### src/rtl/ex_mem_wb_regs.sv
// ex_mem_wb_regs: EX/MEM and MEM/WB pipeline registers with write-back select,
// sticky halt tracking and a retired-instruction counter.
module ex_mem_wb_regs #(
    parameter int BUS_SIZE      = 32,
    parameter int MEM_ADDR_SIZE = 5,
    parameter int CNT_SIZE      = 16
) (
    input  logic                     i_clk,
    input  logic                     i_reset,
    input  logic                     i_enable,
    input  logic                     i_flush,
    input  logic                     i_ex_valid,
    input  logic                     i_ex_wb,
    input  logic                     i_ex_mem_to_reg,
    input  logic                     i_ex_mem_rd,
    input  logic                     i_ex_mem_wr,
    input  logic                     i_ex_halt,
    input  logic [MEM_ADDR_SIZE-1:0] i_ex_addr,
    input  logic [BUS_SIZE-1:0]      i_ex_alu_result,
    input  logic [BUS_SIZE-1:0]      i_ex_store_data,
    input  logic [BUS_SIZE-1:0]      i_mem_rd_data,
    output logic                     o_ex_mem_wb,
    output logic                     o_ex_mem_mem_rd,
    output logic                     o_ex_mem_mem_wr,
    output logic [MEM_ADDR_SIZE-1:0] o_ex_mem_addr,
    output logic [BUS_SIZE-1:0]      o_ex_mem_alu_result,
    output logic [BUS_SIZE-1:0]      o_ex_mem_store_data,
    output logic                     o_mem_wb_wb,
    output logic [MEM_ADDR_SIZE-1:0] o_mem_wb_addr,
    output logic [BUS_SIZE-1:0]      o_mem_wb_data,
    output logic                     o_halted,
    output logic [CNT_SIZE-1:0]      o_retired
);
    logic adv, bubble;
    logic em_valid_d, em_valid_q, em_wb_d, em_wb_q, em_m2r_d, em_m2r_q;
    logic em_rd_d, em_rd_q, em_wr_d, em_wr_q, em_halt_d, em_halt_q;
    logic [MEM_ADDR_SIZE-1:0] em_addr_d, em_addr_q, mw_addr_d, mw_addr_q;
    logic [BUS_SIZE-1:0] em_alu_d, em_alu_q, em_st_d, em_st_q, mw_data_d, mw_data_q;
    logic mw_wb_d, mw_wb_q, halted_d, halted_q;
    logic [CNT_SIZE-1:0] retired_d, retired_q;

    // MEM/WB valid and halt are folded into the retired counter and halted flag
    always_comb begin
        adv        = i_enable & ~halted_q;
        bubble     = i_flush | ~i_ex_valid;
        em_valid_d = adv ? ~bubble : em_valid_q;
        em_wb_d    = adv ? ~bubble & i_ex_wb & (i_ex_addr != '0) : em_wb_q;
        em_m2r_d   = adv ? ~bubble & i_ex_mem_to_reg : em_m2r_q;
        em_rd_d    = adv ? ~bubble & i_ex_mem_rd : em_rd_q;
        em_wr_d    = adv ? ~bubble & i_ex_mem_wr : em_wr_q;
        em_halt_d  = adv ? ~bubble & i_ex_halt : em_halt_q;
        em_addr_d  = adv ? (bubble ? '0 : i_ex_addr) : em_addr_q;
        em_alu_d   = adv ? (bubble ? '0 : i_ex_alu_result) : em_alu_q;
        em_st_d    = adv ? (bubble ? '0 : i_ex_store_data) : em_st_q;
        mw_wb_d    = adv ? em_wb_q : mw_wb_q;
        mw_addr_d  = adv ? em_addr_q : mw_addr_q;
        mw_data_d  = adv ? (em_m2r_q ? i_mem_rd_data : em_alu_q) : mw_data_q;
        halted_d   = halted_q | (adv & em_halt_q);
        retired_d  = retired_q + CNT_SIZE'(adv & em_valid_q);
    end

    always_ff @(posedge i_clk or negedge i_reset) begin
        if (!i_reset) begin
            em_valid_q <= 1'b0;
            em_wb_q    <= 1'b0;
            em_m2r_q   <= 1'b0;
            em_rd_q    <= 1'b0;
            em_wr_q    <= 1'b0;
            em_halt_q  <= 1'b0;
            em_addr_q  <= '0;
            em_alu_q   <= '0;
            em_st_q    <= '0;
            mw_wb_q    <= 1'b0;
            mw_addr_q  <= '0;
            mw_data_q  <= '0;
            halted_q   <= 1'b0;
            retired_q  <= '0;
        end else begin
            em_valid_q <= em_valid_d;
            em_wb_q    <= em_wb_d;
            em_m2r_q   <= em_m2r_d;
            em_rd_q    <= em_rd_d;
            em_wr_q    <= em_wr_d;
            em_halt_q  <= em_halt_d;
            em_addr_q  <= em_addr_d;
            em_alu_q   <= em_alu_d;
            em_st_q    <= em_st_d;
            mw_wb_q    <= mw_wb_d;
            mw_addr_q  <= mw_addr_d;
            mw_data_q  <= mw_data_d;
            halted_q   <= halted_d;
            retired_q  <= retired_d;
        end
    end

    assign o_ex_mem_wb         = em_wb_q;
    assign o_ex_mem_mem_rd     = em_rd_q;
    assign o_ex_mem_mem_wr     = em_wr_q;
    assign o_ex_mem_addr       = em_addr_q;
    assign o_ex_mem_alu_result = em_alu_q;
    assign o_ex_mem_store_data = em_st_q;
    assign o_mem_wb_wb         = mw_wb_q;
    assign o_mem_wb_addr       = mw_addr_q;
    assign o_mem_wb_data       = mw_data_q;
    assign o_halted            = halted_q;
    assign o_retired           = retired_q;
endmodule

### config.mk
export PLATFORM = asap7
export DESIGN_NAME = ex_mem_wb_regs
export DESIGN_NICKNAME = d
export VERILOG_FILES = /design/src/rtl/ex_mem_wb_regs.sv
export SDC_FILE = /design/constraint.sdc
export NUM_CORES = 1
export LEC_CHECK = 0
export ABC_AREA = 1
export BUFFER_PORTS_ARGS = -buffer_cell BUFx2_ASAP7_75t_R
export CAP_MARGIN = 30
export CORE_UTILIZATION = 52
export CORNER = BC
export CTS_BUF_LIST = BUFx8_ASAP7_75t_R BUFx16f_ASAP7_75t_R
export DETAILED_ROUTE_END_ITERATION = 8
export PLACE_DENSITY = 0.83
export SETUP_SLACK_MARGIN = 10.0
export SYNTH_ARGS = -nofsm -noshare
export SYNTH_HDL_FRONTEND = slang
export SYNTH_SLANG_ARGS = --single-unit
### constraint.sdc
# times in ps, capacitances in fF
create_clock -name i_clk -period 212 [get_ports i_clk]
set_input_delay 10.6 -clock i_clk [delete_from_list [all_inputs] [get_ports i_clk]]
set_output_delay 10.6 -clock i_clk [all_outputs]
set_load 0.5 [all_outputs]
==> metrics.yaml, run 1 <==
cts_made_buffers: 17
wl_per_cell_um: 2.358
clockPowerShare_pct: 23.6
finalSetupViolCount: 0
place_area_um2: 111.5
placeableCoreArea_um2: 163.8
worstHoldPathType: "primary input to register"
ys_seq_area_share_pct: 56.36
htree_num_levels: 4
postSynthAreaPerCell_um2: 0.1573
timing.hold.ws_ps: -0.09895
p_leak_nw: 72.16
synth_top_area_cell: "DFFASRHQNx1"
port_buffers: 237
post-place-ws_ps: 16.61
switching_share_pct: 32.95
finalHoldViolCount: 2
clk_pin_slew_ps: 9
drc: 0
synth_cells: 556
worst_slew_pin_slew_ps: 115.9
worstPathArrival_ps: 244
m3_length_mm: 1.709
cp_cell_sequence: "NAND2x2, INVx3, AND3x4, BUFx3, AO22x2, BUFx2"
dieArea_um2: 224.0
layout-drive-gt1-share_pct: 57.50
hpwl_mm: 1.504
clockBufferDepth: 2
ant_nets: 0
drv_cap: 0
drtIter0Drc: 266
p_int_mw: 3.489
top_layer: "M7"
seq_power_share_pct: 31.7
violations: "negative hold slack"
grt_pass1_vias: 7494
cp_max_fo: 36
first_pass_iters: 4
slew_headroom_pct: 63.79
synth_top_area_share_pct: 56.36
wl_m4_um: 493
root_buffer: "BUFx8"
pin_count: 238
p_total_mw: 5.204
yosys-top-cells-count: "137 x INVx1, 130 x DFFASRHQNx1, 74 x AO21x1"
via_per_inst: 6.666
vias: 9252
vdd_ir_drop_max_mv: 11.53
grt_pass1_wl_mm: 3.869
cts_tree: "built"
overflow: 0
diodes: 0
grt_util_all_layers_pct: 13.62
max_freq_mhz: 4971
fin_skew_ps: 4.875
stdcell_area_um2: 144.1
power-per-cell-area_nw_per_um2: 36120
post-route-period-util_pct: 94.90
synth-async-reset-ratio_pct: 100.0
synth_seq_cells: 130
syn_area_um2: 87.44
nets: 1392
instances_no_fill: 1388
cp-start-kind: "register"
pwr-share-comb_pct: 44.7
wl_m2_um: 823
yosys-top-cells-area: "DFFASRHQNx1 56%, AO22x2 8.3%, AO21x1 7.4%"
slowest_stage: "DFFASRHQNx1"
die_h_um: 14.97
drv_slew: 0
ys_warn_count: 1
insertion_delay_ps: 59
max_stage_delay_ps: 51
status: "complete, but fails checks"
setup_ws_ps: 10.82
grt_max_degree: 66
start_util_pct: 53.39
dp.cells: 998
crit_path_end_kind: "register"
period_needed_ps: 201.2
gp_congestion: 0.5756
p_sw_mw: 1.715
wl_mm: 3.273
critical_path_class: "register to register"
dieWidth_um: 14.97
synthToLayoutAreaGrowth_pct: 64.75
rows: 47
cp.required_ps: 255
synth.distinct_cells: 28
synthFlopType: "DFFASRHQNx1"
cts_sinks: 130
cts_resized: 0
yosysMostFrequentCell: "INVx1"
nFillCells: 540
-- kinds of logic after synthesis --
kind of cell    after synthesis  share of synthesized area, %
simple gates                 60                         7.370
xor+xnor                     11                         2.034
buf+inv                     170                         10.61
flops                       130                         56.36
compound gates              184                         23.58
other cells                   1                       0.05003
-- final cells by class --
class / instances / area, um2 / share of cell area (%)
Inverter: 139 / 6.124 / 4.251
Clock buffer: 17 / 5.307 / 3.684
Tap cell: 94 / 2.741 / 1.903
Sequential cell: 130 / 49.28 / 34.21
Clock inverter: 15 / 1.123 / 0.7794
Timing Repair Buffer: 608 / 44.95 / 31.20
Multi-Input combinational cell: 255 / 28.84 / 20.02
Tie cell: 130 / 5.686 / 3.947
-- final timing paths --
check,from,end,slack [ps],cells past startpoint
min in group asynchronous,i_reset,o_mem_wb_data[12],7,5
worst max-delay path,o_halted,o_ex_mem_alu_result[11],11,6
worst max register to register,o_halted,o_ex_mem_alu_result[11],11,6
worst min-delay path,i_ex_store_data[25],o_ex_mem_store_data[25],-0.1,5
worst min register to register,o_mem_wb_addr[4],o_mem_wb_addr[4],49,2
max in group asynchronous,i_reset,o_mem_wb_data[5],156,5
-- critical path, delay by kind of cell, from the launching register on --
kind                   cells  cell delay [ps]
AND/OR/NAND/NOR            2               57
buffers and inverters      3               53
AO/OA/AOI/OAI              1               19
flip-flops                 1               51
-- power groups by stage --
stage | Sequential (mW) | Clock, mW | Combinational, mW
2_1_floorplan | 1.62 | 0 | 1.13
3_3_place_gp | 1.63 | 0 | 1.75
3_5_place_dp | 1.63 | 0 | 1.76
4_1_cts | 1.62 | 1.21 | 2.10
5_1_grt | 1.66 | 1.25 | 2.39
6_report | 1.65 | 1.23 | 2.32
-- metal layers --
| metal | up-vias | global-route usage [%] |
|---|---|---|
| M1 | 3103 | - |
| M7 | - | 0 |
| M2 | 4738 | 27.14 |
| M3 | 1164 | 27.74 |
| M4 | 239 | 5.591 |
| M6 | 4 | 0 |
| M5 | 4 | 6.726 |
-- cells in the final DEF (no fill, tap or decap), drive strengths merged, types with 6 or more instances in the layout --
cell type  instances
BUF              625
AO21              74
XOR2              11
OA21              33
NAND3              7
AND3               6
INV              154
NOR2              27
DFFASRHQN        130
AO22              73
NAND2             10
TIEHI            130
-- stage by stage --
stage	TNS, ps	util, %
global placement	0	68.09
CTS	0	81.31
floorplan	0	-
detailed placement	0	68.09
finish	0	87.96
global route	-0.5211	87.96
-- state kept, by name, summed over array words and instances, names as in the netlist --
signal / count
o_ex_mem_addr: 5
o_ex_mem_mem_rd: 1
o_mem_wb_data: 32
em_m2r_q: 1
em_halt_q: 1
o_retired: 16
em_valid_q: 1
o_ex_mem_mem_wr: 1
o_halted: 1
o_ex_mem_wb: 1
o_mem_wb_wb: 1
o_ex_mem_alu_result: 32
o_ex_mem_store_data: 32
o_mem_wb_addr: 5
-- timing repair --
| item | CTS | global route |
|---|---|---|
| hold endpoints to repair | 144 | 170 |
| setup buffers | 0 | 1 |
| endpoints found under the setup margin | 0 | 3 |
| hold buffers | 209 | 148 |
(Power assumes the default switching activity.)
==> run 2, diff against run 1 <==
--- a/config.mk
+++ b/config.mk
@@ -12,6 +12,7 @@
 export CORNER = BC
 export CTS_BUF_LIST = BUFx8_ASAP7_75t_R BUFx16f_ASAP7_75t_R
 export DETAILED_ROUTE_END_ITERATION = 8
+export HOLD_SLACK_MARGIN = 6.0
 export PLACE_DENSITY = 0.83
 export SETUP_SLACK_MARGIN = 10.0
 export SYNTH_ARGS = -nofsm -noshare
==> metrics.yaml, run 2 (synthesis results as in run 1) <==
clockBufferDepth: 2  # unchanged
hpwl_mm: 1.504  # unchanged
worstPathArrival_ps: 255  # +11 ps
status: "complete, but fails checks"
cp-start-kind: "register"
p_total_mw: 5.262  # +1.1%
top_layer: "M7"
layout_commonest_cell: "BUFx2"
p_leak_nw: 74.15  # +2.8%
drc: 0  # unchanged
finalHoldViolCount: 0  # -2
period_needed_ps: 212.6  # +11.44 ps
cp.required_ps: 255  # about the same
rsz0062_at_grt: "false"
pin_count: 238  # unchanged
synthToLayoutAreaGrowth_pct: 68.42
wl_mm: 3.491  # +6.7%
worst_slew_pin_slew_ps: 134.3  # +18.48 ps
grt_pass1_wl_mm: 3.871  # about the same
die_h_um: 14.97  # unchanged
nets: 1436  # +3.2%
layout-drive-gt1-share_pct: 58.89  # +1.4 points
port_buffers: 237  # unchanged
setup_tns_ps: -0.6234  # -0.6234 ps
cts_sinks: 130  # unchanged
via_per_inst: 6.716  # +0.75%
drv_cap: 0  # unchanged
rows: 47  # unchanged
max_freq_mhz: 4703  # -5.4%
power-per-cell-area_nw_per_um2: 35740  # -1.1%
wl_m2_um: 845  # +2.7%
htree_num_levels: 4  # unchanged
drv_slew: 0  # unchanged
crit_path_end_kind: "register"
cp_max_fo: 36  # unchanged
instances_no_fill: 1432  # +3.2%
root_buffer: "BUFx8"
wl_per_cell_um: 2.438  # +3.4%
drtIter0Drc: 266  # unchanged
fin_skew_ps: 5.419  # +0.5442 ps
overflow: 0  # unchanged
start_util_pct: 53.39  # unchanged
violations: "negative setup slack"
setup_ws_ps: -0.6234  # -11.44 ps
slew_headroom_pct: 58.02  # -5.8 points
worstHoldPathType: "primary input to register"
grt_max_degree: 66  # unchanged
post-route-period-util_pct: 100.3  # +5.4 points
diodes: 0  # unchanged
dp.cells: 998  # unchanged
cts_tree: "built"
ant_nets: 0  # unchanged
dieArea_um2: 224.0  # unchanged
vias: 9617  # +3.9%
fin_util_pct: 89.91  # +2.0 points
m3_length_mm: 1.821  # +6.6%
final_cell_mix: "637 x BUFx2, 137 x INVx1, 130 x DFFASRHQNx1, 130 x TIEHIx1, 74 x AO21x1"
cts_made_buffers: 17  # unchanged
vdd_ir_drop_max_mv: 10.59  # -8.2%
grt_pass1_vias: 7491  # -0.040%
clk_pin_slew_ps: 9  # about the same
finalSetupViolCount: 1  # +1
wl_m4_um: 537  # +8.9%
gp_congestion: 0.5756  # unchanged
first_pass_iters: 4  # unchanged
grt_util_all_layers_pct: 13.63  # about the same
dieWidth_um: 14.97  # unchanged
placeableCoreArea_um2: 163.8  # unchanged
insertion_delay_ps: 60  # about the same
critical_path_class: "register to register"
run 2: changes by cell type in the layout (fill, tap and decap cells not counted):
| cell | change |
|---|---|
| BUFx2 | +44 |
run 2: worst paths after layout:
| path | start | end | slack [ps] | cells past startpoint |
|---|---|---|---|---|
| worst max register to register | o_halted | o_ex_mem_alu_result[11] | -0.6 | 6 |
| worst min register to register | o_mem_wb_addr[3] | o_mem_wb_addr[3] | 50 | 2 |
| max in group asynchronous | i_reset | o_mem_wb_data[2] | 142 | 6 |
| worst max-delay path | o_halted | o_ex_mem_alu_result[11] | -0.6 | 6 |
| worst min-delay path | i_enable | o_halted | 9 | 5 |
| min in group asynchronous | i_reset | o_mem_wb_data[14] | 17 | 6 |
run 2: repair_timing:
action | CTS | global route
resized for setup | 0 | 0
hold buffers | 209 | 192
endpoints found under the setup margin | 0 | 3
setup buffers | 0 | 1
hold endpoints to repair | 146 | 214
run 2: per-stage QoR:
| stage | hold WS, ps | area (um2) | worst slack, ps |
|---|---|---|---|
| global placement | 24.04 | 111.5 | 19.06 |
| floorplan | -6.304 | 93.08 | 38.43 |
| CTS | -35.12 | 133.2 | 13.92 |
| global route | 8.751 | 147.3 | 0.5320 |
| finish | 9.295 | 147.3 | -0.6234 |
| detailed placement | 24.21 | 111.5 | 16.61 |
run 2: cell type report:
cell class,instances,area (um2)
Sequential cell,130,49.28
Timing Repair Buffer,652,48.16
Multi-Input combinational cell,255,28.84
Fill cell,508,16.52
Inverter,139,6.124
Tie cell,130,5.686
Clock buffer,17,5.307
Tap cell,94,2.741
Clock inverter,15,1.123
run 2: critical path: stages, from the launching register on:
cell and delay [ps]:
DFFASRHQNx1 51, NAND2x2 18, INVx3 10, AND3x4 34
BUFx3 31, AO22x2 19, BUFx2 15
run 2: per-layer routing:
metal  track usage (%)  vias to the layer above
M1                   -                     3190
M2               27.10                     4912
M3               27.76                     1253
M4               5.626                      254
M5               6.744                        4
M6                   0                        4
M7                   0                        -
run 2: power breakdown:
group	leakage (nW)	total (mW)	internal, mW	switching, mW
clock network	6.14	1.23	0.751	0.482
registers	14.1	1.65	1.45	0.203
logic	53.9	2.38	1.30	1.07
total	74.2	5.26	3.50	1.76
==> run 3, diff against run 2 <==
--- a/config.mk
+++ b/config.mk
@@ -5,15 +5,16 @@
 export SDC_FILE = /design/constraint.sdc
 export NUM_CORES = 1
 export LEC_CHECK = 0
-export ABC_AREA = 1
 export BUFFER_PORTS_ARGS = -buffer_cell BUFx2_ASAP7_75t_R
 export CAP_MARGIN = 30
-export CORE_UTILIZATION = 52
+export CELL_PAD_IN_SITES_DETAIL_PLACEMENT = 1
+export CELL_PAD_IN_SITES_GLOBAL_PLACEMENT = 1
+export CORE_UTILIZATION = 40
 export CORNER = BC
 export CTS_BUF_LIST = BUFx8_ASAP7_75t_R BUFx16f_ASAP7_75t_R
 export DETAILED_ROUTE_END_ITERATION = 8
 export HOLD_SLACK_MARGIN = 6.0
-export PLACE_DENSITY = 0.83
+export PLACE_DENSITY_LB_ADDON = 0.1
 export SETUP_SLACK_MARGIN = 10.0
 export SYNTH_ARGS = -nofsm -noshare
 export SYNTH_HDL_FRONTEND = slang
==> metrics.yaml, run 3 <==
status: "finished clean"
synth.distinct_cells: 23  # -18%
synth_top_area_cell: "DFFASRHQNx1"
final_cell_mix: "602 x BUFx2, 132 x INVx1, 130 x DFFASRHQNx1, 130 x TIEHIx1, 73 x AO22x1"
via_per_inst: 6.218  # -7.4%
setup_tns_ps: 0  # +0.6234 ps
wl_per_cell_um: 2.379  # -2.4%
synthToLayoutAreaGrowth_pct: 68.80
r2r_setup_slack_ps: 9  # +10 ps
post-route-period-util_pct: 95.79  # -4.5 points
worstHoldPathType: "primary input to async pin"
placeableCoreArea_um2: 207.9  # +27%
drc: 0  # unchanged
rows: 53  # +13%
yosysMostFrequentCell: "INVx1"
dieWidth_um: 16.59  # +11%
clk_pin_slew_ps: 11  # +2 ps
hpwl_mm: 1.631  # +8.4%
synth_top_area_share_pct: 57.86  # +1.5 points
grt_pass1_vias: 7813  # +4.3%
place_area_um2: 110.5  # -0.86%
insertion_delay_ps: 59  # about the same
synthFlopType: "DFFASRHQNx1"
drtIter0Drc: 195  # -27%
vdd_ir_drop_max_mv: 13.93  # +31%
period_needed_ps: 203.1  # -9.546 ps
cp.required_ps: 253  # -2 ps
worst_slew_pin_slew_ps: 138.7  # +4.382 ps
layout-drive-gt1-share_pct: 56.76  # -2.1 points
slew_headroom_pct: 56.65  # -1.4 points
cts_tree: "built"
start_util_pct: 40.98  # -12 points
syn_area_um2: 85.18  # -2.6%
max_freq_mhz: 4924  # +4.7%
critical_path_class: "register to register"
htree_num_levels: 4  # unchanged
yosys-top-cells-count: "131 x INVx1, 130 x DFFASRHQNx1, 73 x AO22x1"
timing.hold.ws_ps: 4.971  # -4.324 ps
rsz0062_at_grt: "false"
layout_commonest_cell: "BUFx2"
drv_slew: 0  # unchanged
grt_util_all_layers_pct: 12.16  # -1.5 points
grt_pass1_wl_mm: 4.240  # +9.5%
fin_skew_ps: 4.603  # -0.8163 ps
ant_nets: 0  # unchanged
ys_seq_area_share_pct: 57.86  # +1.5 points
yosys-top-cells-area: "DFFASRHQNx1 58%, AO22x1 11%, INVx1 6.7%"
port_buffers: 237  # unchanged
synth-async-reset-ratio_pct: 100.0  # unchanged
p_leak_nw: 72.66  # -2.0%
cts_sinks: 130  # unchanged
crit_end: "o_ex_mem_store_data[5]"
diodes: 0  # unchanged
clockBufferDepth: 2  # unchanged
overflow: 0  # unchanged
cp_max_fo: 75  # +110%
cts_made_buffers: 17  # unchanged
wl_mm: 3.333  # -4.5%
first_pass_iters: 4  # unchanged
ys_warn_count: 1  # unchanged
r2r_cells: 5  # -1
pin_count: 238  # unchanged
crit_path_end_kind: "register"
postSynthAreaPerCell_um2: 0.1543  # -1.9%
worstPathArrival_ps: 244  # -11 ps
finalSetupViolCount: 0  # -1
grt_max_degree: 76  # +15%
stdcell_area_um2: 143.8  # -2.4%
gp_congestion: 0.5489  # -4.6%
startpoint: "o_halted"
root_buffer: "BUFx8"
cp-start-kind: "register"
finalHoldViolCount: 0  # unchanged
nets: 1394  # -2.9%
die_h_um: 16.59  # +11%
synth_seq_cells: 130  # unchanged
power-per-cell-area_nw_per_um2: 36380  # +1.8%
vias: 8711  # -9.4%
synth_cells: 552  # -0.72%
dieArea_um2: 275.3  # +23%
reg2reg_from: "o_halted"
r2r_end: "o_ex_mem_store_data[5]"
drv_cap: 0  # unchanged
[run 3: cell count changes after synthesis, moves of 8 or more]
| cell | previous run | this run |
|---|---|---|
| BUFx3 | 8 | 0 |
| BUFx2 | 14 | 31 |
| NOR2x1 | 26 | 2 |
| AO22x1 | 23 | 73 |
| AO22x2 | 50 | 0 |
| OR2x2 | 0 | 34 |
| XOR2x2 | 10 | 0 |
| XNOR2x2 | 0 | 10 |
| NAND2x1 | 9 | 38 |
| AO21x1 | 74 | 35 |
[run 3: final cells by class]
type | instances | area [um2]
tap | 106 | 3.091
tie | 130 | 5.686
timing repair buffer | 615 | 45.66
clock buffer | 18 | 5.482
fill | 1781 | 64.09
clock inverter | 13 | 1.064
inverter | 131 | 5.730
multi-input combinational | 258 | 27.77
sequential | 130 | 49.28
[run 3: cell families (layout without fill, tap and decap cells)]
| kind of cell | count (synthesis) | in the layout | synth area share, % |
|---|---|---|---|
| flops | 130 | 130 | 57.86 |
| buf+inv | 163 | 777 | 9.552 |
| other cells | 1 | 130 | 0.05135 |
| compound gates | 148 | 148 | 19.69 |
| xor+xnor | 14 | 14 | 2.705 |
| simple gates | 96 | 96 | 10.15 |
[run 3: worst max-delay path: stages (launching register included)]
cell         delay, ps
DFFASRHQNx1         50
AND2x2              21
AND3x1              21
BUFx6f              22
AO22x1              28
BUFx2               15
[run 3: metrics by stage]
step           cells  setup WS [ps]  utilization [%]  total power, mW
5_1_grt         1401          9.730            69.17            5.381
2_1_floorplan    681          32.20                -            2.751
3_5_place_dp    1004          18.84            53.18            3.449
3_3_place_gp    1004          22.09            53.18            3.422
4_1_cts         1245          16.46            63.70            5.011
6_report        1401          8.923            69.17            5.231
[run 3: power by group]
group / internal (mW) / total (mW) / switching, mW
clock network: 0.772 / 1.25 / 0.475
logic: 1.30 / 2.30 / 0.999
registers: 1.46 / 1.69 / 0.228
[run 3: what timing repair did]
action	CTS	global route
setup buffers	0	0
hold endpoints to repair	146	146
resized for setup	0	0
hold buffers	210	156
[run 3: worst min-delay path by stage]
stage                              from                       to  slack [ps]  cells past startpoint
detailed placement  i_ex_alu_result[29]  o_ex_mem_alu_result[29]          24                      2
finish                          i_reset        o_mem_wb_data[26]           5                      5
global route                    i_reset        o_mem_wb_data[26]           5                      5
global placement            i_ex_mem_wr          o_ex_mem_mem_wr          24                      2
floorplan                       i_reset                em_halt_q          -6                      0
CTS                 i_ex_alu_result[18]  o_ex_mem_alu_result[18]         -34                      2
[run 3: per-layer routing]
metal,vias up,routed length [um],GRT usage [%]
M2,4732,982,23.70
M5,0,183,4.340
M3,721,1828,26.63
M1,3080,-,-
M7,-,0,0
M6,0,0,0
M4,178,338,4.530
